This run uses the IHP SG13G2 PDK with a modified .lib file. The gates' delay, capacitance and power values were changed, so the results differ from those of the original IHP SG13G2. The other PDK files (.lef, .gds, wire RC) are unchanged.

`src/rtl/tile_renderer_pipe.sv`:
```
`default_nettype none
// ============================================================================
// Module   : tile_renderer_pipe
// Brief    : Two-stage playfield renderer: border, palette cells, background.
// Revision : 1.0 - initial release
// ============================================================================
module tile_renderer_pipe #(
    parameter int          BLOCK_SIZE   = 24,
    parameter int          GRID_COLS    = 10,
    parameter int          GRID_ROWS    = 20,
    parameter int          GRID_X0      = 200,
    parameter int          GRID_Y0      = 0,
    parameter int          BORDER       = 4,
    parameter logic [11:0] BORDER_COLOR = 12'hF00,
    parameter logic [11:0] BG_COLOR     = 12'h00F,
    parameter int          FLASH_FRAMES = 8,
    parameter bit          GAP_EN       = 1'b1
) (
    input  logic                         clk,
    input  logic                         rst_n,
    input  logic                         pix_valid,
    input  logic [9:0]                   pix_x,
    input  logic [9:0]                   pix_y,
    input  logic                         frame_start,
    input  logic [GRID_ROWS-1:0]         flash_rows,
    output logic [$clog2(GRID_ROWS)-1:0] grid_row_addr,
    input  logic [GRID_COLS*4-1:0]       grid_row_data,
    output logic                         out_valid,
    output logic [11:0]                  pixel_color
);
    localparam int c_col_w = (GRID_COLS > 1) ? $clog2(GRID_COLS) : 1;
    localparam int c_row_w = $clog2(GRID_ROWS);
    localparam int c_sub_w = $clog2(BLOCK_SIZE);
    localparam int c_fc_w  = (FLASH_FRAMES > 1) ? $clog2(FLASH_FRAMES) : 1;

    localparam logic [31:0] c_x0  = 32'(GRID_X0);
    localparam logic [31:0] c_x1  = 32'(GRID_X0 + GRID_COLS * BLOCK_SIZE);
    localparam logic [31:0] c_xb0 = 32'(GRID_X0 - BORDER);
    localparam logic [31:0] c_xb1 = 32'(GRID_X0 + GRID_COLS * BLOCK_SIZE + BORDER);
    localparam logic [31:0] c_y0  = 32'(GRID_Y0);
    localparam logic [31:0] c_y1  = 32'(GRID_Y0 + GRID_ROWS * BLOCK_SIZE);
    localparam logic [31:0] c_yb1 = 32'(GRID_Y0 + GRID_ROWS * BLOCK_SIZE + BORDER);

    localparam logic [c_sub_w-1:0] c_sub_last   = c_sub_w'(BLOCK_SIZE - 1);
    localparam logic [c_row_w-1:0] c_row_last   = c_row_w'(GRID_ROWS - 1);
    localparam logic [c_fc_w-1:0]  c_frame_last = c_fc_w'(FLASH_FRAMES - 1);

    localparam logic [1:0] c_reg_bg     = 2'd0;
    localparam logic [1:0] c_reg_border = 2'd1;
    localparam logic [1:0] c_reg_grid   = 2'd2;

    function automatic logic [11:0] palette(input logic [3:0] nib);
        case (nib)
            4'd1:    palette = 12'hF00;
            4'd2:    palette = 12'h0F0;
            4'd3:    palette = 12'h00F;
            4'd4:    palette = 12'hFF0;
            4'd5:    palette = 12'h0FF;
            4'd6:    palette = 12'hF0F;
            4'd7:    palette = 12'h888;
            default: palette = 12'hFFF;
        endcase
    endfunction

    logic [31:0]        w_px, w_py;
    logic               w_in_gx, w_in_gy, w_side, w_bottom;
    logic [1:0]         w_region;
    logic [c_col_w-1:0] r_col, w_col;
    logic [c_row_w-1:0] r_row, w_row;
    logic [c_sub_w-1:0] r_sub_x, w_sub_x, r_sub_y, w_sub_y;
    logic [3:0]         w_nibble;
    logic               w_flash;
    logic [c_fc_w-1:0]  r_frame_cnt;
    logic               r_flash_phase;

    logic               r1_valid, r1_flash, r1_phase;
    logic [1:0]         r1_region;
    logic [c_sub_w-1:0] r1_sub_x, r1_sub_y;
    logic [3:0]         r1_nibble;
    logic [11:0]        w_color;

    assign w_px = {22'd0, pix_x};
    assign w_py = {22'd0, pix_y};
    assign grid_row_addr = r_row;

    always_comb begin
        w_in_gx  = (w_px >= c_x0) && (w_px < c_x1);
        w_in_gy  = (w_py >= c_y0) && (w_py < c_y1);
        w_side   = ((w_px >= c_xb0 && w_px < c_x0) || (w_px >= c_x1 && w_px < c_xb1))
                   && (w_py >= c_y0) && (w_py < c_yb1);
        w_bottom = (w_py >= c_y1) && (w_py < c_yb1) && (w_px >= c_xb0) && (w_px < c_xb1);
        if (w_side || w_bottom)
            w_region = c_reg_border;
        else if (w_in_gx && w_in_gy)
            w_region = c_reg_grid;
        else
            w_region = c_reg_bg;
    end

    // w_* are the cell coordinates of the pixel on the bus this cycle
    always_comb begin
        w_col   = r_col;
        w_sub_x = r_sub_x;
        if (w_px == c_x0) begin
            w_col   = '0;
            w_sub_x = '0;
        end else if (w_in_gx) begin
            if (r_sub_x == c_sub_last) begin
                w_sub_x = '0;
                w_col   = r_col + 1'b1;
            end else begin
                w_sub_x = r_sub_x + 1'b1;
            end
        end

        w_row   = r_row;
        w_sub_y = r_sub_y;
        if (pix_x == 10'd0) begin
            if (w_py == c_y0) begin
                w_row   = '0;
                w_sub_y = '0;
            end else if (w_in_gy) begin
                if (r_sub_y == c_sub_last) begin
                    w_sub_y = '0;
                    if (r_row != c_row_last)
                        w_row = r_row + 1'b1;
                end else begin
                    w_sub_y = r_sub_y + 1'b1;
                end
            end
        end
    end

    // The read port follows r_row, which is settled for every pixel after x==0
    always_comb begin
        w_nibble = 4'd0;
        for (int c = 0; c < GRID_COLS; c++)
            if (w_col == c_col_w'(c))
                w_nibble = grid_row_data[4*c +: 4];
        w_flash = 1'b0;
        for (int r = 0; r < GRID_ROWS; r++)
            if (w_row == c_row_w'(r))
                w_flash = flash_rows[r];
    end

    always_ff @(posedge clk or negedge rst_n) begin
        if (!rst_n) begin
            r_col   <= '0;
            r_sub_x <= '0;
            r_row   <= '0;
            r_sub_y <= '0;
        end else if (pix_valid) begin
            r_col   <= w_col;
            r_sub_x <= w_sub_x;
            r_row   <= w_row;
            r_sub_y <= w_sub_y;
        end
    end

    always_ff @(posedge clk or negedge rst_n) begin
        if (!rst_n) begin
            r_frame_cnt   <= '0;
            r_flash_phase <= 1'b0;
        end else if (frame_start) begin
            if (r_frame_cnt == c_frame_last) begin
                r_frame_cnt   <= '0;
                r_flash_phase <= ~r_flash_phase;
            end else begin
                r_frame_cnt <= r_frame_cnt + 1'b1;
            end
        end
    end

    // Phase is captured with the pixel so a coincident frame_start renders with the old phase
    always_ff @(posedge clk or negedge rst_n) begin
        if (!rst_n) begin
            r1_valid  <= 1'b0;
            r1_region <= c_reg_bg;
            r1_sub_x  <= '0;
            r1_sub_y  <= '0;
            r1_flash  <= 1'b0;
            r1_phase  <= 1'b0;
            r1_nibble <= 4'd0;
        end else begin
            r1_valid  <= pix_valid;
            r1_region <= w_region;
            r1_sub_x  <= w_sub_x;
            r1_sub_y  <= w_sub_y;
            r1_flash  <= w_flash;
            r1_phase  <= r_flash_phase;
            r1_nibble <= w_nibble;
        end
    end

    always_comb begin
        w_color = BG_COLOR;
        case (r1_region)
            c_reg_border: w_color = BORDER_COLOR;
            c_reg_grid: begin
                if (r1_flash && r1_phase)
                    w_color = 12'hFFF;
                else if (GAP_EN && (r1_nibble != 4'd0) && (r1_sub_x == '0 || r1_sub_y == '0))
                    w_color = 12'h000;
                else
                    w_color = palette(r1_nibble);
            end
            default: w_color = BG_COLOR;
        endcase
    end

    always_ff @(posedge clk or negedge rst_n) begin
        if (!rst_n) begin
            out_valid   <= 1'b0;
            pixel_color <= 12'h000;
        end else begin
            out_valid   <= r1_valid;
            pixel_color <= r1_valid ? w_color : 12'h000;
        end
    end

endmodule
`default_nettype wire

```
`config.mk`:
```
export PLATFORM = ihp-sg13g2
export DESIGN_NAME = tile_renderer_pipe
export DESIGN_NICKNAME = d
export VERILOG_FILES = /design/src/rtl/tile_renderer_pipe.sv
export SDC_FILE = /design/constraint.sdc
export NUM_CORES = 1
export LEC_CHECK = 0
export ABC_AREA = 1
export BUFFER_PORTS_ARGS = -buffer_cell sg13g2_buf_4
export CAP_MARGIN = 20
export CELL_PAD_IN_SITES_DETAIL_PLACEMENT = 1
export CELL_PAD_IN_SITES_GLOBAL_PLACEMENT = 1
export CORE_UTILIZATION = 40
export DETAILED_ROUTE_END_ITERATION = 8
export LIB_FILES = /design/modified/sg13g2_stdcell_typ_1p20V_25C.lib
export PLACE_DENSITY = 0.86
export SKIP_LAST_GASP = 1
export SLEW_MARGIN = 20
export SYNTH_ARGS = -nofsm -noshare
export SYNTH_HDL_FRONTEND = slang
export SYNTH_SLANG_ARGS = --single-unit
export TNS_END_PERCENT = 10
```
`constraint.sdc`:
```
create_clock -name clk -period 1.9 [get_ports clk]
set_clock_uncertainty 0.2 [all_clocks]
set_input_delay 0.285 -clock clk [delete_from_list [all_inputs] [get_ports clk]]
set_output_delay 0.285 -clock clk [all_outputs]
set_load 0.01 [all_outputs]
```
`ihp-sg13g2_excerpts/config.mk`:
```
# From ihp-sg13g2/config.mk (excerpt)
# A value set with ?= is a default, which the design's own settings replace.
export DONT_USE_CELLS += \
sg13g2_lgcp_1 \
sg13g2_sighold \
sg13g2_slgcp_1 \
sg13g2_dfrbp_2
export IO_PLACER_V ?= Metal2
export IO_PLACER_H ?= Metal3
export MIN_ROUTING_LAYER    ?= Metal2
export MAX_ROUTING_LAYER    ?= Metal5
```
`ihp-sg13g2_excerpts/tech.lef`:
```
# From ihp-sg13g2/lef/sg13g2_tech.lef (excerpt)
LAYER Metal1
  TYPE ROUTING ;
  DIRECTION HORIZONTAL ;
  PITCH 0.42 ;
  WIDTH 0.16 ;
END Metal1
LAYER Metal2
  TYPE ROUTING ;
  DIRECTION VERTICAL ;
  PITCH 0.48 ;
  WIDTH 0.20 ;
END Metal2
LAYER Metal3
  TYPE ROUTING ;
  DIRECTION HORIZONTAL ;
  PITCH 0.42 ;
  WIDTH 0.20 ;
END Metal3
LAYER Metal4
  TYPE ROUTING ;
  DIRECTION VERTICAL ;
  PITCH 0.48 ;
  WIDTH 0.20 ;
END Metal4
LAYER Metal5
  TYPE ROUTING ;
  DIRECTION HORIZONTAL ;
  PITCH 0.42 ;
  WIDTH 0.20 ;
END Metal5
# From ihp-sg13g2/lef/sg13g2_stdcell.lef (excerpt)
SITE CoreSite
  CLASS CORE ;
  SIZE 0.48 BY 3.78 ;
END CoreSite
```
`ihp-sg13g2_excerpts/setRC.tcl`:
```
# From ihp-sg13g2/setRC.tcl (excerpt)
# kohm/um and pF/um, for estimates until the routed wires are extracted.
set_layer_rc -layer Metal2 -resistance 2.53519E-03 -capacitance 1.69121E-04
set_layer_rc -layer Metal3 -resistance 1.54329E-03 -capacitance 1.82832E-04
set_layer_rc -layer Metal4 -resistance 6.31424E-04 -capacitance 1.66454E-04
set_layer_rc -layer Metal5 -resistance 6.84051E-04 -capacitance 8.57431E-05
set_wire_rc -signal -resistance 2.07259E-03 -capacitance 1.73072E-04
set_wire_rc -clock -resistance 2.48603E-03 -capacitance 1.44812E-04
```
`ihp-sg13g2_excerpts/modified/cells.lib`:
```
/* Modified .lib (not the original IHP SG13G2 values) */
/* An excerpt, not the whole library; the values are the modified ones that the flow read. Cells:
   for some kinds of gate, the type with the most total area after synthesis (run 1). Some cells of
   the worst setup path after layout (run 1) are included. Delay tables are given for some arcs of
   that path, cut to the rows and columns near its slews and loads. The other tables are samples,
   cut to their first index points. Other cells, attributes and tables are omitted. */
/* /design/modified/sg13g2_stdcell_typ_1p20V_25C.lib (modified) */
library (sg13g2_stdcell_typ_1p20V_25C) {
  delay_model : table_lookup;
  capacitive_load_unit (1,pf);
  leakage_power_unit : "1pW";
  time_unit : "1ns";
  voltage_unit : "1V";
  nom_voltage : 1.2;
  power_lut_template (POWER_7x7ds1) {
    variable_1 : input_transition_time;
    variable_2 : total_output_net_capacitance;
  }
  lu_table_template (TIMING_DELAY_7x7ds1) {
    variable_1 : input_net_transition;
    variable_2 : total_output_net_capacitance;
  }
  power_lut_template (passive_POWER_7x1ds1) {
    variable_1 : input_transition_time;
  }
  cell (sg13g2_a21oi_1) {
    area : 9.072;
    cell_leakage_power : 85.8578;
    pin (Y) {
      direction : "output";
      function : "!((A1*A2)+B1)";
      timing () {
        related_pin : "A1";
        timing_sense : negative_unate;
        timing_type : combinational;
        cell_rise (TIMING_DELAY_7x7ds1) {
          index_1 ("0.0186, 0.0966");
          index_2 ("0.001, 0.0234, 0.039");
          values ( \
            "0.0628597, 0.239462, 0.360106", \
            "0.0973481, 0.282957, 0.404169" \
          );
        }
      }
    }
    pin (A1) {
      direction : "input";
      capacitance : 0.0030742;
    }
    pin (A2) {
      direction : "input";
      capacitance : 0.00311048;
    }
    pin (B1) {
      direction : "input";
      capacitance : 0.00293586;
    }
  }
  cell (sg13g2_and2_1) {
    area : 9.072;
    cell_leakage_power : 111.464;
    pin (X) {
      direction : "output";
      function : "(A*B)";
      timing () {
        related_pin : "A";
        timing_sense : positive_unate;
        timing_type : combinational;
        cell_rise (TIMING_DELAY_7x7ds1) {
          index_1 ("0.0186, 0.0966");
          index_2 ("0.001, 0.0234");
          values ( \
            "0.0543639, 0.110767", \
            "0.0807595, 0.137961" \
          );
        }
      }
    }
    pin (A) {
      direction : "input";
      capacitance : 0.00175437;
    }
    pin (B) {
      direction : "input";
      capacitance : 0.00174992;
    }
  }
  cell (sg13g2_buf_1) {
    area : 7.2576;
    cell_leakage_power : 81.6346;
    pin (X) {
      direction : "output";
      function : "A";
      timing () {
        related_pin : "A";
        timing_sense : positive_unate;
        timing_type : combinational;
        cell_fall (TIMING_DELAY_7x7ds1) {
          index_1 ("0.0186, 0.0966");
          index_2 ("0.001, 0.0234");
          values ( \
            "0.0432126, 0.0884706", \
            "0.0700947, 0.116552" \
          );
        }
      }
    }
    pin (A) {
      direction : "input";
      capacitance : 0.00201442;
    }
  }
  cell (sg13g2_dfrbpq_1) {
    area : 48.9888;
    cell_leakage_power : 398.202;
    pin (Q) {
      direction : "output";
      function : "IQ";
      timing () {
        related_pin : "CLK";
        timing_sense : non_unate;
        timing_type : rising_edge;
        cell_rise (TIMING_DELAY_7x7ds1) {
          index_1 ("0.0186, 0.0966, 0.174");
          index_2 ("0.001, 0.0234");
          values ( \
            "0.173506, 0.245927", \
            "0.21521, 0.288269", \
            "0.243703, 0.316628" \
          );
        }
      }
    }
    pin (CLK) {
      direction : "input";
      capacitance : 0.00196647;
      internal_power () {
        rise_power (passive_POWER_7x1ds1) {
          index_1 ("0.0186, 0.0966");
          values ( \
            "0.00673855, 0.0065029" \
          );
        }
      }
    }
    pin (D) {
      direction : "input";
      capacitance : 0.00100793;
    }
    pin (RESET_B) {
      direction : "input";
      capacitance : 0.00361153;
    }
    ff (IQ,IQN) {
      clear : "RESET_B'";
      clocked_on : "CLK";
      next_state : "D";
    }
  }
  cell (sg13g2_inv_1) {
    area : 5.4432;
    cell_leakage_power : 68.6735;
    pin (Y) {
      direction : "output";
      function : "!(A)";
      timing () {
        related_pin : "A";
        timing_sense : negative_unate;
        timing_type : combinational;
        cell_fall (TIMING_DELAY_7x7ds1) {
          index_1 ("0.0966, 0.174, 0.3294");
          index_2 ("0.001, 0.0234, 0.039");
          values ( \
            "0.0392874, 0.116671, 0.153927", \
            "0.0499027, 0.150376, 0.19421", \
            "0.0633284, 0.200812, 0.257358" \
          );
        }
      }
      internal_power () {
        related_pin : "A";
        rise_power (POWER_7x7ds1) {
          index_1 ("0.0186, 0.0966, 0.174");
          index_2 ("0.001, 0.0234, 0.039");
          values ( \
            "0.00104768, 0.00134725, 0.00134313", \
            "0.00104736, 0.00118049, 0.00123338", \
            "0.00117397, 0.00114205, 0.00117401" \
          );
        }
      }
    }
    pin (A) {
      direction : "input";
      capacitance : 0.00289612;
    }
  }
  cell (sg13g2_mux2_1) {
    area : 18.144;
    cell_leakage_power : 288.217;
    pin (X) {
      direction : "output";
      function : "(!S*A0)+(S*A1)";
      timing () {
        related_pin : "A0";
        timing_sense : positive_unate;
        timing_type : combinational;
        cell_rise (TIMING_DELAY_7x7ds1) {
          index_1 ("0.0186, 0.0966, 0.174");
          index_2 ("0.001, 0.0234");
          values ( \
            "0.099536, 0.188509", \
            "0.144279, 0.233672", \
            "0.174726, 0.265244" \
          );
        }
      }
    }
    pin (A0) {
      direction : "input";
      capacitance : 0.00269713;
    }
    pin (A1) {
      direction : "input";
      capacitance : 0.00279807;
    }
    pin (S) {
      direction : "input";
      capacitance : 0.0048988;
    }
  }
  cell (sg13g2_nand2_1) {
    area : 7.2576;
    cell_leakage_power : 58.4968;
    pin (Y) {
      direction : "output";
      function : "!(A*B)";
    }
    pin (A) {
      direction : "input";
      capacitance : 0.00230874;
    }
    pin (B) {
      direction : "input";
      capacitance : 0.0023825;
    }
  }
  cell (sg13g2_nand2b_2) {
    area : 14.5152;
    pin (Y) {
      direction : "output";
      function : "!(!A_N*B)";
      timing () {
        related_pin : "B";
        timing_sense : negative_unate;
        timing_type : combinational;
        cell_fall (TIMING_DELAY_7x7ds1) {
          index_1 ("0.0966, 0.174");
          index_2 ("0.001, 0.0468, 0.078");
          values ( \
            "0.0568016, 0.19934, 0.278286", \
            "0.0704848, 0.241318, 0.325072" \
          );
        }
      }
    }
    pin (A_N) {
      direction : "input";
      capacitance : 0.00175974;
    }
    pin (B) {
      direction : "input";
      capacitance : 0.00449253;
    }
  }
  cell (sg13g2_nor2_1) {
    area : 7.2576;
    cell_leakage_power : 79.6066;
    pin (Y) {
      direction : "output";
      function : "!(A+B)";
      internal_power () {
        related_pin : "B";
        rise_power (POWER_7x7ds1) {
          index_1 ("0.0186, 0.0966");
          index_2 ("0.001, 0.0234");
          values ( \
            "0.00148145, 0.00175854", \
            "0.00142613, 0.00159055" \
          );
        }
      }
    }
    pin (A) {
      direction : "input";
      capacitance : 0.00212848;
    }
    pin (B) {
      direction : "input";
      capacitance : 0.00204334;
    }
  }
  cell (sg13g2_nor2b_1) {
    area : 9.072;
    pin (Y) {
      direction : "output";
      function : "!(A+!B_N)";
      timing () {
        related_pin : "A";
        timing_sense : negative_unate;
        timing_type : combinational;
        cell_rise (TIMING_DELAY_7x7ds1) {
          index_1 ("0.0186, 0.0966");
          index_2 ("0.001, 0.0234, 0.039");
          values ( \
            "0.0293173, 0.139513, 0.214352", \
            "0.0483509, 0.168789, 0.243724" \
          );
        }
      }
    }
    pin (A) {
      direction : "input";
      capacitance : 0.00204644;
    }
    pin (B_N) {
      direction : "input";
      capacitance : 0.00158615;
    }
  }
  cell (sg13g2_o21ai_1) {
    area : 9.072;
    cell_leakage_power : 126.64;
    pin (Y) {
      direction : "output";
      function : "!((A1+A2)*B1)";
      timing () {
        related_pin : "A1";
        timing_sense : negative_unate;
        timing_type : combinational;
        cell_rise (TIMING_DELAY_7x7ds1) {
          index_1 ("0.0186, 0.0966, 0.174");
          index_2 ("0.001, 0.0234, 0.039");
          values ( \
            "0.078873, 0.26388, 0.390561", \
            "0.112511, 0.302118, 0.429133", \
            "0.134383, 0.334843, 0.462323" \
          );
        }
      }
    }
    pin (A1) {
      direction : "input";
      capacitance : 0.00242752;
    }
    pin (A2) {
      direction : "input";
      capacitance : 0.00240523;
    }
    pin (B1) {
      direction : "input";
      capacitance : 0.00231093;
    }
  }
  cell (sg13g2_xnor2_1) {
    area : 14.5152;
    cell_leakage_power : 313.575;
    pin (Y) {
      direction : "output";
      function : "!(A^B)";
      timing () {
        related_pin : "A";
        timing_sense : non_unate;
        timing_type : combinational;
        cell_rise (TIMING_DELAY_7x7ds1) {
          index_1 ("0.0186, 0.0966");
          index_2 ("0.001, 0.0234, 0.039");
          values ( \
            "0.0609236, 0.208785, 0.309509", \
            "0.0917703, 0.244813, 0.345944" \
          );
        }
      }
    }
    pin (A) {
      direction : "input";
      capacitance : 0.00517205;
    }
    pin (B) {
      direction : "input";
      capacitance : 0.00468125;
    }
  }
}
```
Results with the modified .lib:
The excerpt's cells in the synthesized netlist (run 1)
Cells by type: dfrbpq_1 (count 49, area of all instances 2400.5 µm²); nor2_1 (count 96, area of all instances 696.7 µm²); inv_1 (count 119, area of all instances 647.7 µm²); nand2_1 (count 36, area of all instances 261.3 µm²); a21oi_1 (count 21, area of all instances 190.5 µm²); o21ai_1 (count 15, area of all instances 136.1 µm²); buf_1 (count 13, area of all instances 94.3 µm²); nor2b_1 (count 9, area of all instances 81.6 µm²); and2_1 (count 6, area of all instances 54.4 µm²); xnor2_1 (count 3, area of all instances 43.5 µm²); mux2_1 (count 2, area of all instances 36.3 µm²); nand2b_2 (count 1, area of all instances 14.5 µm²); other types (20) (count 157, area of all instances 1701.8 µm²); all cells (count 527, area of all instances 6359.3 µm²).

Worst setup path after layout (run 1), arc by arc
With extracted wires. A load is pins plus wire; the timer also models wire resistance, so a delay can differ from the table's value at that load.

Path kind: in2reg. Arrival at the input port: 0.2850 ns.

Arc by arc: buf_4 (pins A to X, edges fall to fall, wire delay to the input 0.0000 ns, input slew 0.0001 ns, fanout 1, load 0.0027 pF, cell delay 0.0449 ns); nor2_1 (pins A to Y, edges fall to rise, wire delay to the input 0.0000 ns, input slew 0.0139 ns, fanout 1, load 0.0131 pF, cell delay 0.0921 ns); inv_1 (pins A to Y, edges rise to fall, wire delay to the input 0.0003 ns, input slew 0.1007 ns, fanout 2, load 0.0101 pF, cell delay 0.0716 ns); nor4_2 (pins C to Y, edges fall to rise, wire delay to the input 0.0002 ns, input slew 0.0510 ns, fanout 1, load 0.0086 pF, cell delay 0.1223 ns); nand2b_2 (pins B to Y, edges rise to fall, wire delay to the input 0.0001 ns, input slew 0.1112 ns, fanout 1, load 0.0050 pF, cell delay 0.0721 ns); buf_4 (pins A to X, edges fall to fall, wire delay to the input 0.0000 ns, input slew 0.0509 ns, fanout 5, load 0.0273 pF, cell delay 0.0786 ns); buf_1 (pins A to X, edges fall to fall, wire delay to the input 0.0008 ns, input slew 0.0289 ns, fanout 1, load 0.0040 pF, cell delay 0.0529 ns); nor2_1 (pins A to Y, edges fall to rise, wire delay to the input 0.0000 ns, input slew 0.0187 ns, fanout 1, load 0.0043 pF, cell delay 0.0507 ns); nor2_1 (pins B to Y, edges rise to fall, wire delay to the input 0.0000 ns, input slew 0.0472 ns, fanout 2, load 0.0082 pF, cell delay 0.0408 ns); nor3_2 (pins B to Y, edges fall to rise, wire delay to the input 0.0001 ns, input slew 0.0436 ns, fanout 6, load 0.0258 pF, cell delay 0.1527 ns); inv_2 (pins A to Y, edges rise to fall, wire delay to the input 0.0004 ns, input slew 0.1586 ns, fanout 6, load 0.0207 pF, cell delay 0.0847 ns); nor2_1 (pins B to Y, edges fall to rise, wire delay to the input 0.0000 ns, input slew 0.0620 ns, fanout 3, load 0.0113 pF, cell delay 0.0931 ns); and2_1 (pins A to X, edges rise to rise, wire delay to the input 0.0001 ns, input slew 0.0936 ns, fanout 1, load 0.0041 pF, cell delay 0.0877 ns); nor3_1 (pins C to Y, edges rise to fall, wire delay to the input 0.0000 ns, input slew 0.0264 ns, fanout 1, load 0.0051 pF, cell delay 0.0296 ns); nor2b_1 (pins A to Y, edges fall to rise, wire delay to the input 0.0000 ns, input slew 0.0325 ns, fanout 1, load 0.0037 pF, cell delay 0.0460 ns); nor2_1 (pins A to Y, edges rise to fall, wire delay to the input 0.0000 ns, input slew 0.0417 ns, fanout 1, load 0.0058 pF, cell delay 0.0376 ns); inv_1 (pins A to Y, edges fall to rise, wire delay to the input 0.0000 ns, input slew 0.0266 ns, fanout 1, load 0.0026 pF, cell delay 0.0272 ns); nor2b_1 (pins A to Y, edges rise to fall, wire delay to the input 0.0000 ns, input slew 0.0201 ns, fanout 1, load 0.0031 pF, cell delay 0.0225 ns); nor2_1 (pins B to Y, edges fall to rise, wire delay to the input 0.0000 ns, input slew 0.0197 ns, fanout 1, load 0.0037 pF, cell delay 0.0429 ns); nor2_1 (pins B to Y, edges rise to fall, wire delay to the input 0.0000 ns, input slew 0.0430 ns, fanout 1, load 0.0063 pF, cell delay 0.0354 ns); inv_1 (pins A to Y, edges fall to rise, wire delay to the input 0.0001 ns, input slew 0.0251 ns, fanout 1, load 0.0016 pF, cell delay 0.0236 ns).

Arrival: 1.5968 ns. Data required time: 1.7517 ns. Slack: 0.1550 ns.

Results with the modified .lib:
==> results.py, run 1 <==
metrics = {
    "status": {
        "status": "complete, no violations",
    },
    "global_route": {
        "grt_first_pass_wirelength_mm": 24.81,
        "overflow": 0,
        "grt_usage_pct": 8.115,
        "grt_max_degree": 9,
        "grt_pass1_vias": 3849,
        "antenna_found_initial": 0,
    },
    "worst_setup_path": {
        "r2r_setup_slack_ns": 0.17,
        "critPathLaunchType": "input pin",
        "r2r-end": "r1_nibble[3]",
        "crit_start": "pix_x[0]",
        "critPathMaxFanout": 6,
        "cp.required_ns": 1.75,
        "crit_path_end": "r1_flash",
        "worstSetupPathType": "input pin to flip-flop",
        "crit-reg2reg-launch": "r_sub_x[1]",
        "worst_r2r_path_depth": 15,
        "cp-end-kind": "flip-flop",
        "arrival_ns": 1.60,
    },
    "clock_network": {
        "clkLatencyLatePin_ns": 0.18,
        "clkTransAtPathRegs_ns": 0.03,
        "cts_tree": "built",
        "postCtsHoldBufs": 0,
        "cts_buffer_depth": 2,
        "cts_made_buffers": 9,
        "ctsRootBufferMaster": "buf_4",
        "cts.sinks": 49,
        "htreeDepth": 3,
    },
    "floorplanning": {
        "core_area_sq_um": 15210,
        "io_pins": 102,
        "die_w_um": 161.1,
        "die_h_um": 161.1,
        "tapCellCount": 0,
        "row_count": 32,
        "dieArea_sq_um": 25950,
        "initial_core_util_pct": 41.81,
    },
    "logic_synthesis": {
        "yosysSeqAreaShare_pct": 37.75,
        "yosysWarnings": 1,
        "synth_flop_cell": "dfrbpq_1",
        "netlist_area_sq_um": 6359,
        "synth_most_common_cell": "inv_1",
        "postSynthAreaPerCell_sq_um": 12.07,
        "synth.top_cells.by_area": "dfrbpq_1 38%, nor2_1 11%, inv_1 10%, nor3_1 7.7%, nor4_1 4.3%",
        "yosys.cell_types.count": 32,
        "synth_top_area_share_pct": 37.75,
        "syn_nets": 611,
        "synth_common_cells": "119 x inv_1, 96 x nor2_1, 54 x nor3_1, 49 x dfrbpq_1, 36 x nand2_1",
        "synth_seq_cells": 49,
        "syn_inst": 527,
        "synth_largest_area_cell": "dfrbpq_1",
    },
    "layout": {
        "fillers": 1174,
        "drive_above_1_share_pct": 26.44,
        "area_growth_pct": 27.93,
        "nets": 737,
        "fin_cells": 658,
        "num_antenna_cells": 0,
        "stdcell_area_sq_um": 8136,
    },
    "power": {
        "peakVddDrop_uv": 6469,
        "power_density_nw_per_um2": 275.7,
        "p_leak_nw": 315.4,
    },
    "routing": {
        "drt-total-wl_mm": 15.35,
        "drc": 0,
        "final_antenna_net_count": 0,
        "firstDrtPassIters": 4,
        "drt-initial-drc-count": 124,
        "vias": 3582,
        "viasPerCell": 5.444,
        "wl_per_cell_um": 23.33,
    },
    "placement": {
        "dpl_worst_slack_ns": -0.1383,
        "gp_congestion": 0.5225,
        "dp_hpwl_mm": 13.19,
        "place_area_sq_um": 7858,
        "port_buffers": 101,
        "dp.cells": 638,
    },
    "timing": {
        "timing.fmax_mhz": 573.1,
        "drv_fanout": 0,
        "grt_setup_unrepaired": "yes",
        "hold_violations": 0,
        "finalCritPeriodShare_pct": 91.84,
        "slew_headroom_pct": 90.21,
        "slew_violations": 0,
        "tightestPinTransition_ns": 0.2454,
        "hold_ws_ns": 0.04571,
        "setup_viol": 0,
        "finalWorstSetupSlack_ns": 0.1550,
        "fin_crit_ns": 1.745,
        "setup_tns_ns": 0,
    },
    "flow_run": {
        "cap_violations": 0,
    },
    "min_path": {
        "hold_path_depth": 0,
        "hold_class": "flip-flop to flip-flop",
    },
}
==> layer usage <==
layer	global-route usage, %	wire (um)	share of wire [%]	vias up
Metal4	0.1916	249	1.6	0
Metal3	11.88	6109	40	41
Metal2	21.55	8996	59	1608
Metal5	0	0	0	-
Metal1	-	-	-	1933
==> flip-flops by register name, indices dropped and copies added (netlist names) <==
name,flops
grid_row_addr,5
out_valid,1
pixel_color,6
r1_flash,1
r1_nibble,4
r1_phase,1
r1_region,2
r1_sub_x,5
r1_sub_y,5
r1_valid,1
r_col,4
r_flash_phase,1
r_frame_cnt,3
r_sub_x,5
r_sub_y,5
==> layout make-up <==
cell class,count,area (sq um),area share [%]
repair buffers,134,1742,21.41
flip-flops and latches,49,2400,29.50
multi-input cells,332,3103,38.14
inverters,127,709.4,8.720
clock buffers,16,181.4,2.230
==> kinds of logic after synthesis <==
family,Yosys count,synth area share [%]
XOR/XNOR,4,0.9130
buffers and inverters,146,14.04
AO/OA/AOI/OAI,41,6.018
AND/OR/NAND/NOR,285,40.71
flip-flops,49,37.75
multiplexers,2,0.5706
==> worst min path at each step <==
stage                       start        endpoint
detailed placement  r_flash_phase        r1_phase
global route          frame_start  r_frame_cnt[0]
CTS                 r_flash_phase        r1_phase
global placement    r_flash_phase        r1_phase
floorplan           r_flash_phase        r1_phase
finish              r_flash_phase        r1_phase
==> stage by stage <==
stage	power, W	utilization (%)
floorplan	0.001508	-
global placement	0.001783	51.66
detailed placement	0.001838	51.66
CTS	0.002243	52.85
global route	0.002411	53.48
finish	0.002243	53.48
==> critical path, cell delays in order <==
cell and delay [ns]:
buf_4 0.04, nor2_1 0.09, inv_1 0.07, nor4_2 0.12
nand2b_2 0.07, buf_4 0.08, buf_1 0.05, nor2_1 0.05
nor2_1 0.04, nor3_2 0.15, inv_2 0.08, nor2_1 0.09
and2_1 0.09, nor3_1 0.03, nor2b_1 0.05, nor2_1 0.04
inv_1 0.03, nor2b_1 0.02, nor2_1 0.04, nor2_1 0.04
inv_1 0.02
==> placed cells by master, fill, tap and decap left out, types with 6 or more instances in the layout <==
| cell | instances |
|---|---|
| nor3_1 | 52 |
| nand3_1 | 6 |
| nor2_2 | 9 |
| inv_2 | 7 |
| dfrbpq_1 | 49 |
| nor2_1 | 96 |
| buf_1 | 34 |
| nand2_2 | 18 |
| inv_1 | 119 |
| nand2_1 | 36 |
| nor2b_1 | 9 |
| nor4_1 | 23 |
| nor3_2 | 12 |
| buf_4 | 112 |
| a21oi_1 | 21 |
| and2_1 | 6 |
| o21ai_1 | 15 |
==> power by group <==
part	switching [W]	internal, W
registers	0.0000899	0.00103
clock network	0.000196	0.000201
logic	0.000431	0.000292
total	0.000717	0.00153
==> timing repair <==
action                     CTS  global route
gates resized for setup      0             4
setup buffers                0             4
setup endpoints to repair    0             5
Power figures use the tool's default switching activity.
==> run 2: changes to the inputs <==
PLACE_DENSITY = not set   (was 0.86)
PLACE_DENSITY_LB_ADDON = 0.1   (was not set)
Results with the modified .lib:
==> run 2 against run 1 <==
Setup slack improved by 0.027 ns; via count is 0.78% lower; power shrank 1.3%; die area unchanged; register-to-register slack better by 0.06 ns; combinational power down 3.6%; clock-buffer cell count stayed put; cell area down 0.58%; highest routed layer unchanged; first-iteration DRC count grew 67%; non-clock buffer count stayed put.
==> results.py, run 2 (synthesis gave the netlist of run 1 again) <==
metrics = {
    "status": {
        "status": "complete, no violations",
    },
    "worst_setup_path": {
        "crit-reg2reg-launch": "r_sub_x[2]",
        "cp.required_ns": 1.75,
        "cp-end-kind": "flip-flop",
        "arrival_ns": 1.57,
        "critPathLaunchType": "input pin",
        "worstSetupPathType": "input pin to flip-flop",
        "critPathMaxFanout": 4,
        "crit_start": "pix_x[9]",
        "crit_slowest_cell": "nand2b_2",
        "path_cells": "buf_4, nor2_2, inv_1, nor4_2, nand2b_2, nor2b_2, nand2_1, nor3_2, xnor2_1, nor2_1, nand3_1, nor2b_1, nor2_1, nor2b_1, inv_1, nor2_1, inv_1",
        "slowest_delay_ns": 0.14,
    },
    "global_route": {
        "grt_max_degree": 9,
        "antenna_found_initial": 0,
        "grt_pass1_vias": 3870,
        "overflow": 0,
        "grt_usage_pct": 7.997,
        "grt_first_pass_wirelength_mm": 24.46,
    },
    "routing": {
        "firstDrtPassIters": 4,
        "drt-initial-drc-count": 207,
        "drt-total-wl_mm": 14.82,
        "final_antenna_net_count": 0,
        "viasPerCell": 5.401,
        "wl_per_cell_um": 22.53,
        "vias": 3554,
        "drc": 0,
    },
    "layout": {
        "stdcell_area_sq_um": 8089,
        "largest_register_ffs": 6,
        "layout_commonest_cell": "inv_1",
        "fillers": 1137,
        "final_cell_mix": "119 x inv_1, 110 x buf_4, 96 x nor2_1, 54 x nor3_1, 49 x dfrbpq_1",
        "top_register": "pixel_color",
        "drive_above_1_share_pct": 25.84,
        "nets": 737,
        "area_growth_pct": 27.19,
        "num_antenna_cells": 0,
        "fin_cells": 658,
    },
    "clock_network": {
        "cts_made_buffers": 9,
        "cts_tree": "built",
        "ctsRootBufferMaster": "buf_4",
        "clkTransAtPathRegs_ns": 0.03,
        "htreeDepth": 3,
        "clkLatencyLatePin_ns": 0.17,
        "cts.sinks": 49,
        "cts_buffer_depth": 2,
    },
    "timing": {
        "fin_crit_ns": 1.718,
        "timing.fmax_mhz": 582.2,
        "slew_headroom_pct": 89.45,
        "slew_violations": 0,
        "finalCritPeriodShare_pct": 90.41,
        "tightestPinTransition_ns": 0.2644,
        "setup_viol": 0,
        "drv_fanout": 0,
        "hold_violations": 0,
        "grt_setup_unrepaired": "no",
    },
    "floorplanning": {
        "initial_core_util_pct": 41.81,
        "row_count": 32,
        "tapCellCount": 0,
        "core_area_sq_um": 15210,
        "dieArea_sq_um": 25950,
        "die_w_um": 161.1,
        "die_h_um": 161.1,
        "io_pins": 102,
    },
    "placement": {
        "gp_congestion": 0.5530,
        "port_buffers": 101,
        "dp_hpwl_mm": 12.80,
        "dp.cells": 640,
        "place_area_sq_um": 7893,
    },
    "power": {
        "p_leak_nw": 326.8,
        "peakVddDrop_uv": 4492,
        "power_density_nw_per_um2": 273.9,
        "total_power_w": 0.002215,
    },
    "min_path": {
        "hold_start": "r_flash_phase",
        "hold_class": "flip-flop to flip-flop",
    },
    "flow_run": {
        "cap_violations": 0,
    },
}
run 2: worst paths after layout:
check	end	slack [ns]	cells past startpoint
worst max-delay path	r1_flash	0.18	17
worst min-delay path	r1_phase	0.04	0
worst max register to register	r1_nibble[3]	0.23	15
worst min register to register	r1_phase	0.04	0
max in group asynchronous	r_sub_x[0]	1.04	3
min in group asynchronous	r_frame_cnt[1]	0.11	1
run 2: routing by layer:
metal   wire, um  GRT usage, %  vias to the layer above
Metal5         0             0                        -
Metal4       165             0                        0
Metal3      6249         11.82                       28
Metal2      8409         21.27                     1589
Metal1         -             -                     1937
run 2: timing repair:
item | CTS | global route
setup buffers | 0 | 2
hold buffers | 0 | 0
endpoints found under the setup margin | 0 | 1
gates resized for setup | 0 | 0
run 2: per-stage QoR:
stage	util, %	setup WS, ns	TNS [ns]	hold WS [ns]
final	53.17	0.1822	0	0.04013
after global routing	53.17	0.01653	0	0.05137
after CTS	53.08	0.1562	0	0.04256
after detailed placement	51.88	-0.03169	-0.03169	0.03214
after global placement	51.88	0.005338	0	0.03072
after floorplan	-	0.3118	0	0.02249
run 2: critical path, delay by kind of cell:
family	cells	cell delay [ns]
buf+inv	4	0.19
xor+xnor	1	0.11
simple gates	12	0.97
run 2: area by class of cell:
class / count / area, sq um / area share, %
Multi-Input combinational cell: 332 / 3066 / 37.91
Sequential cell: 49 / 2400 / 29.68
Inverter: 127 / 709.4 / 8.771
Clock buffer: 16 / 181.4 / 2.243
Timing Repair Buffer: 134 / 1731 / 21.40
run 2: power breakdown:
part / switching (W) / internal (W) / total, W
Clock: 0.000185 / 0.000200 / 0.000385
Sequential: 0.0000977 / 0.00103 / 0.00113
Combinational: 0.000402 / 0.000296 / 0.000698
Total: 0.000685 / 0.00153 / 0.00222
==> run 3: changes to the inputs <==
CAP_MARGIN = 30   (was 20)
SETUP_SLACK_MARGIN = 0.4   (was not set)
Results with the modified .lib:
==> run 3 against run 2 <==
Register-to-register slack got worse by 0.06 ns; die area unchanged; core utilization increased by 3.7 points; hold slack improved by 0.0078 ns; highest routed layer unchanged.
==> results.py, run 3 (synthesis gave the netlist of run 1 again) <==
metrics = {
    "floorplanning": {
        "core_area_sq_um": 15210,
        "die_w_um": 161.1,
        "initial_core_util_pct": 41.81,
        "dieArea_sq_um": 25950,
        "tapCellCount": 0,
        "die_h_um": 161.1,
        "row_count": 32,
        "io_pins": 102,
    },
    "clock_network": {
        "cts_made_buffers": 9,
        "clkLatencyLatePin_ns": 0.18,
        "cts_tree": "built",
        "cts.sinks": 49,
        "htreeDepth": 3,
        "cts_buffer_depth": 2,
        "clkTransAtPathRegs_ns": 0.04,
        "ctsRootBufferMaster": "buf_4",
        "postCtsHoldBufs": 0,
    },
    "layout": {
        "num_antenna_cells": 0,
        "drive_above_1_share_pct": 30.87,
        "largest_register_ffs": 6,
        "top_register": "pixel_color",
        "layout_commonest_cell": "inv_1",
        "area_growth_pct": 36.15,
        "nets": 782,
        "final_cell_mix": "115 x inv_1, 108 x buf_4, 86 x nor2_1, 67 x buf_1, 47 x nor3_1",
        "stdcell_area_sq_um": 8658,
        "utilization_pct": 56.92,
        "fin_cells": 703,
    },
    "placement": {
        "place_area_sq_um": 7913,
        "gp_congestion": 0.5540,
        "dp_hpwl_mm": 12.75,
        "port_buffers": 101,
        "dp.cells": 640,
    },
    "power": {
        "power_density_nw_per_um2": 268.0,
        "p_leak_nw": 295.9,
        "peakVddDrop_uv": 5914,
    },
    "global_route": {
        "grt_pass1_vias": 3962,
        "grt_usage_pct": 8.426,
        "overflow": 0,
        "grt_max_degree": 9,
        "antenna_found_initial": 0,
        "grt_first_pass_wirelength_mm": 25.63,
    },
    "timing": {
        "drv_fanout": 0,
        "setup_viol": 0,
        "grt_setup_unrepaired": "yes",
        "slew_violations": 0,
        "slew_headroom_pct": 88.66,
        "finalCritPeriodShare_pct": 92.68,
        "fin_crit_ns": 1.761,
        "hold_violations": 0,
        "timing.fmax_mhz": 567.9,
        "tightestPinTransition_ns": 0.2843,
    },
    "min_path": {
        "hold_class": "flip-flop to flip-flop",
        "hold_start": "r1_valid",
    },
    "status": {
        "status": "complete, no violations",
    },
    "routing": {
        "wl_per_cell_um": 23.18,
        "viasPerCell": 5.457,
        "drt-initial-drc-count": 323,
        "drt-total-wl_mm": 16.29,
        "final_antenna_net_count": 0,
        "firstDrtPassIters": 4,
        "vias": 3836,
        "drc": 0,
    },
    "worst_setup_path": {
        "worstSetupPathType": "input pin to flip-flop",
        "critPathMaxFanout": 4,
        "cp-end-kind": "flip-flop",
        "cp_top_family": "buffers and inverters",
        "path_cells": "buf_4, nor2_2, inv_2, nor4_2, nand2b_2, nor2b_2, inv_2, nor2_2, nor2_2, nor3_2, buf_1, buf_1, buf_1, buf_1, buf_1, buf_1, buf_1, buf_2, buf_2, nand2_2, o21ai_1",
        "cp.required_ns": 1.73,
        "critPathLaunchType": "input pin",
        "arrival_ns": 1.59,
        "crit_path_frequent_cell": "buf_1",
        "crit_start": "pix_x[8]",
        "slowest_delay_ns": 0.12,
        "crit-reg2reg-launch": "grid_row_addr[4]",
        "crit_slowest_cell": "nand2b_2",
        "path_buf_inv": 12,
    },
    "flow_run": {
        "cap_violations": 0,
    },
}
## run 3: changes by cell type in the layout (fill, tap and decap cells not counted), moves of 4 or more
cell,before,now
nor3_1,54,47
dfrbpq_1,49,45
nor2_1,96,86
dfrbpq_2,0,4
buf_1,34,67
nor3_2,10,17
nand2_2,18,22
nand2_1,36,32
nor2b_1,9,5
inv_1,119,115
inv_2,7,11
nor2_2,9,19
buf_2,5,15
nor2b_2,5,9
## run 3: stage by stage
step	total power, W	TNS [ns]	hold slack (ns)	worst slack [ns]
after detailed placement	0.001865	-0.05965	0.03109	-0.05965
after CTS	0.002295	0	0.05026	0.2259
after floorplan	0.001508	0	0.02249	0.3228
final	0.002320	0	0.04795	0.1392
after global routing	0.002519	0	0.04249	0.02663
after global placement	0.001824	-0.007345	0.03126	-0.007345
## run 3: power breakdown
part	internal, W	switching, W	total, W
combinational	0.000348	0.000442	0.000790
sequential	0.00103	0.0000968	0.00113
clock	0.000201	0.000198	0.000399
## run 3: worst paths after layout
check / depth (start not counted) / slack [ns] / end
setup reg to reg: 15 / 0.17 / grid_row_addr[1]
hold / removal: 0 / 0.05 / out_valid
max in group asynchronous: 3 / 1.01 / r1_sub_x[4]
hold reg to reg: 0 / 0.05 / out_valid
min in group asynchronous: 1 / 0.09 / r_frame_cnt[0]
setup / recovery: 21 / 0.14 / grid_row_addr[1]
## run 3: area by class of cell
cell class,instances,area [sq um]
multi-input combinational,332,3204
sequential,49,2408
inverter,127,716.7
clock buffer,16,181.4
timing repair buffer,179,2148
fill,1142,6554
## run 3: worst reg2reg max path: stages, from the launching register on
cell and delay, ns:
dfrbpq_1 0.26, nand4_1 0.16, o21ai_1 0.18, nor2_2 0.08, nor3_2 0.09, buf_1 0.07, buf_1 0.06, buf_1 0.06
buf_1 0.05, buf_1 0.05, buf_1 0.06, buf_1 0.05, buf_2 0.05, buf_2 0.06, nand2_2 0.05, o21ai_1 0.05
## run 3: repair_timing
item                                    in CTS  in global routing
gates resized for setup                     10                 33
endpoints found under the setup margin       9                 23
setup buffers                               27                 20
pin swaps                                   13                 18
hold endpoints to repair                     0                  0
cloned                                       0                  0
## run 3: routing by layer
metal	up-vias	routed length, um	global-route usage [%]
Metal5	-	0	0
Metal4	0	540	0
Metal3	90	6623	12.00
Metal2	1721	9129	23.01
Metal1	2025	-	-
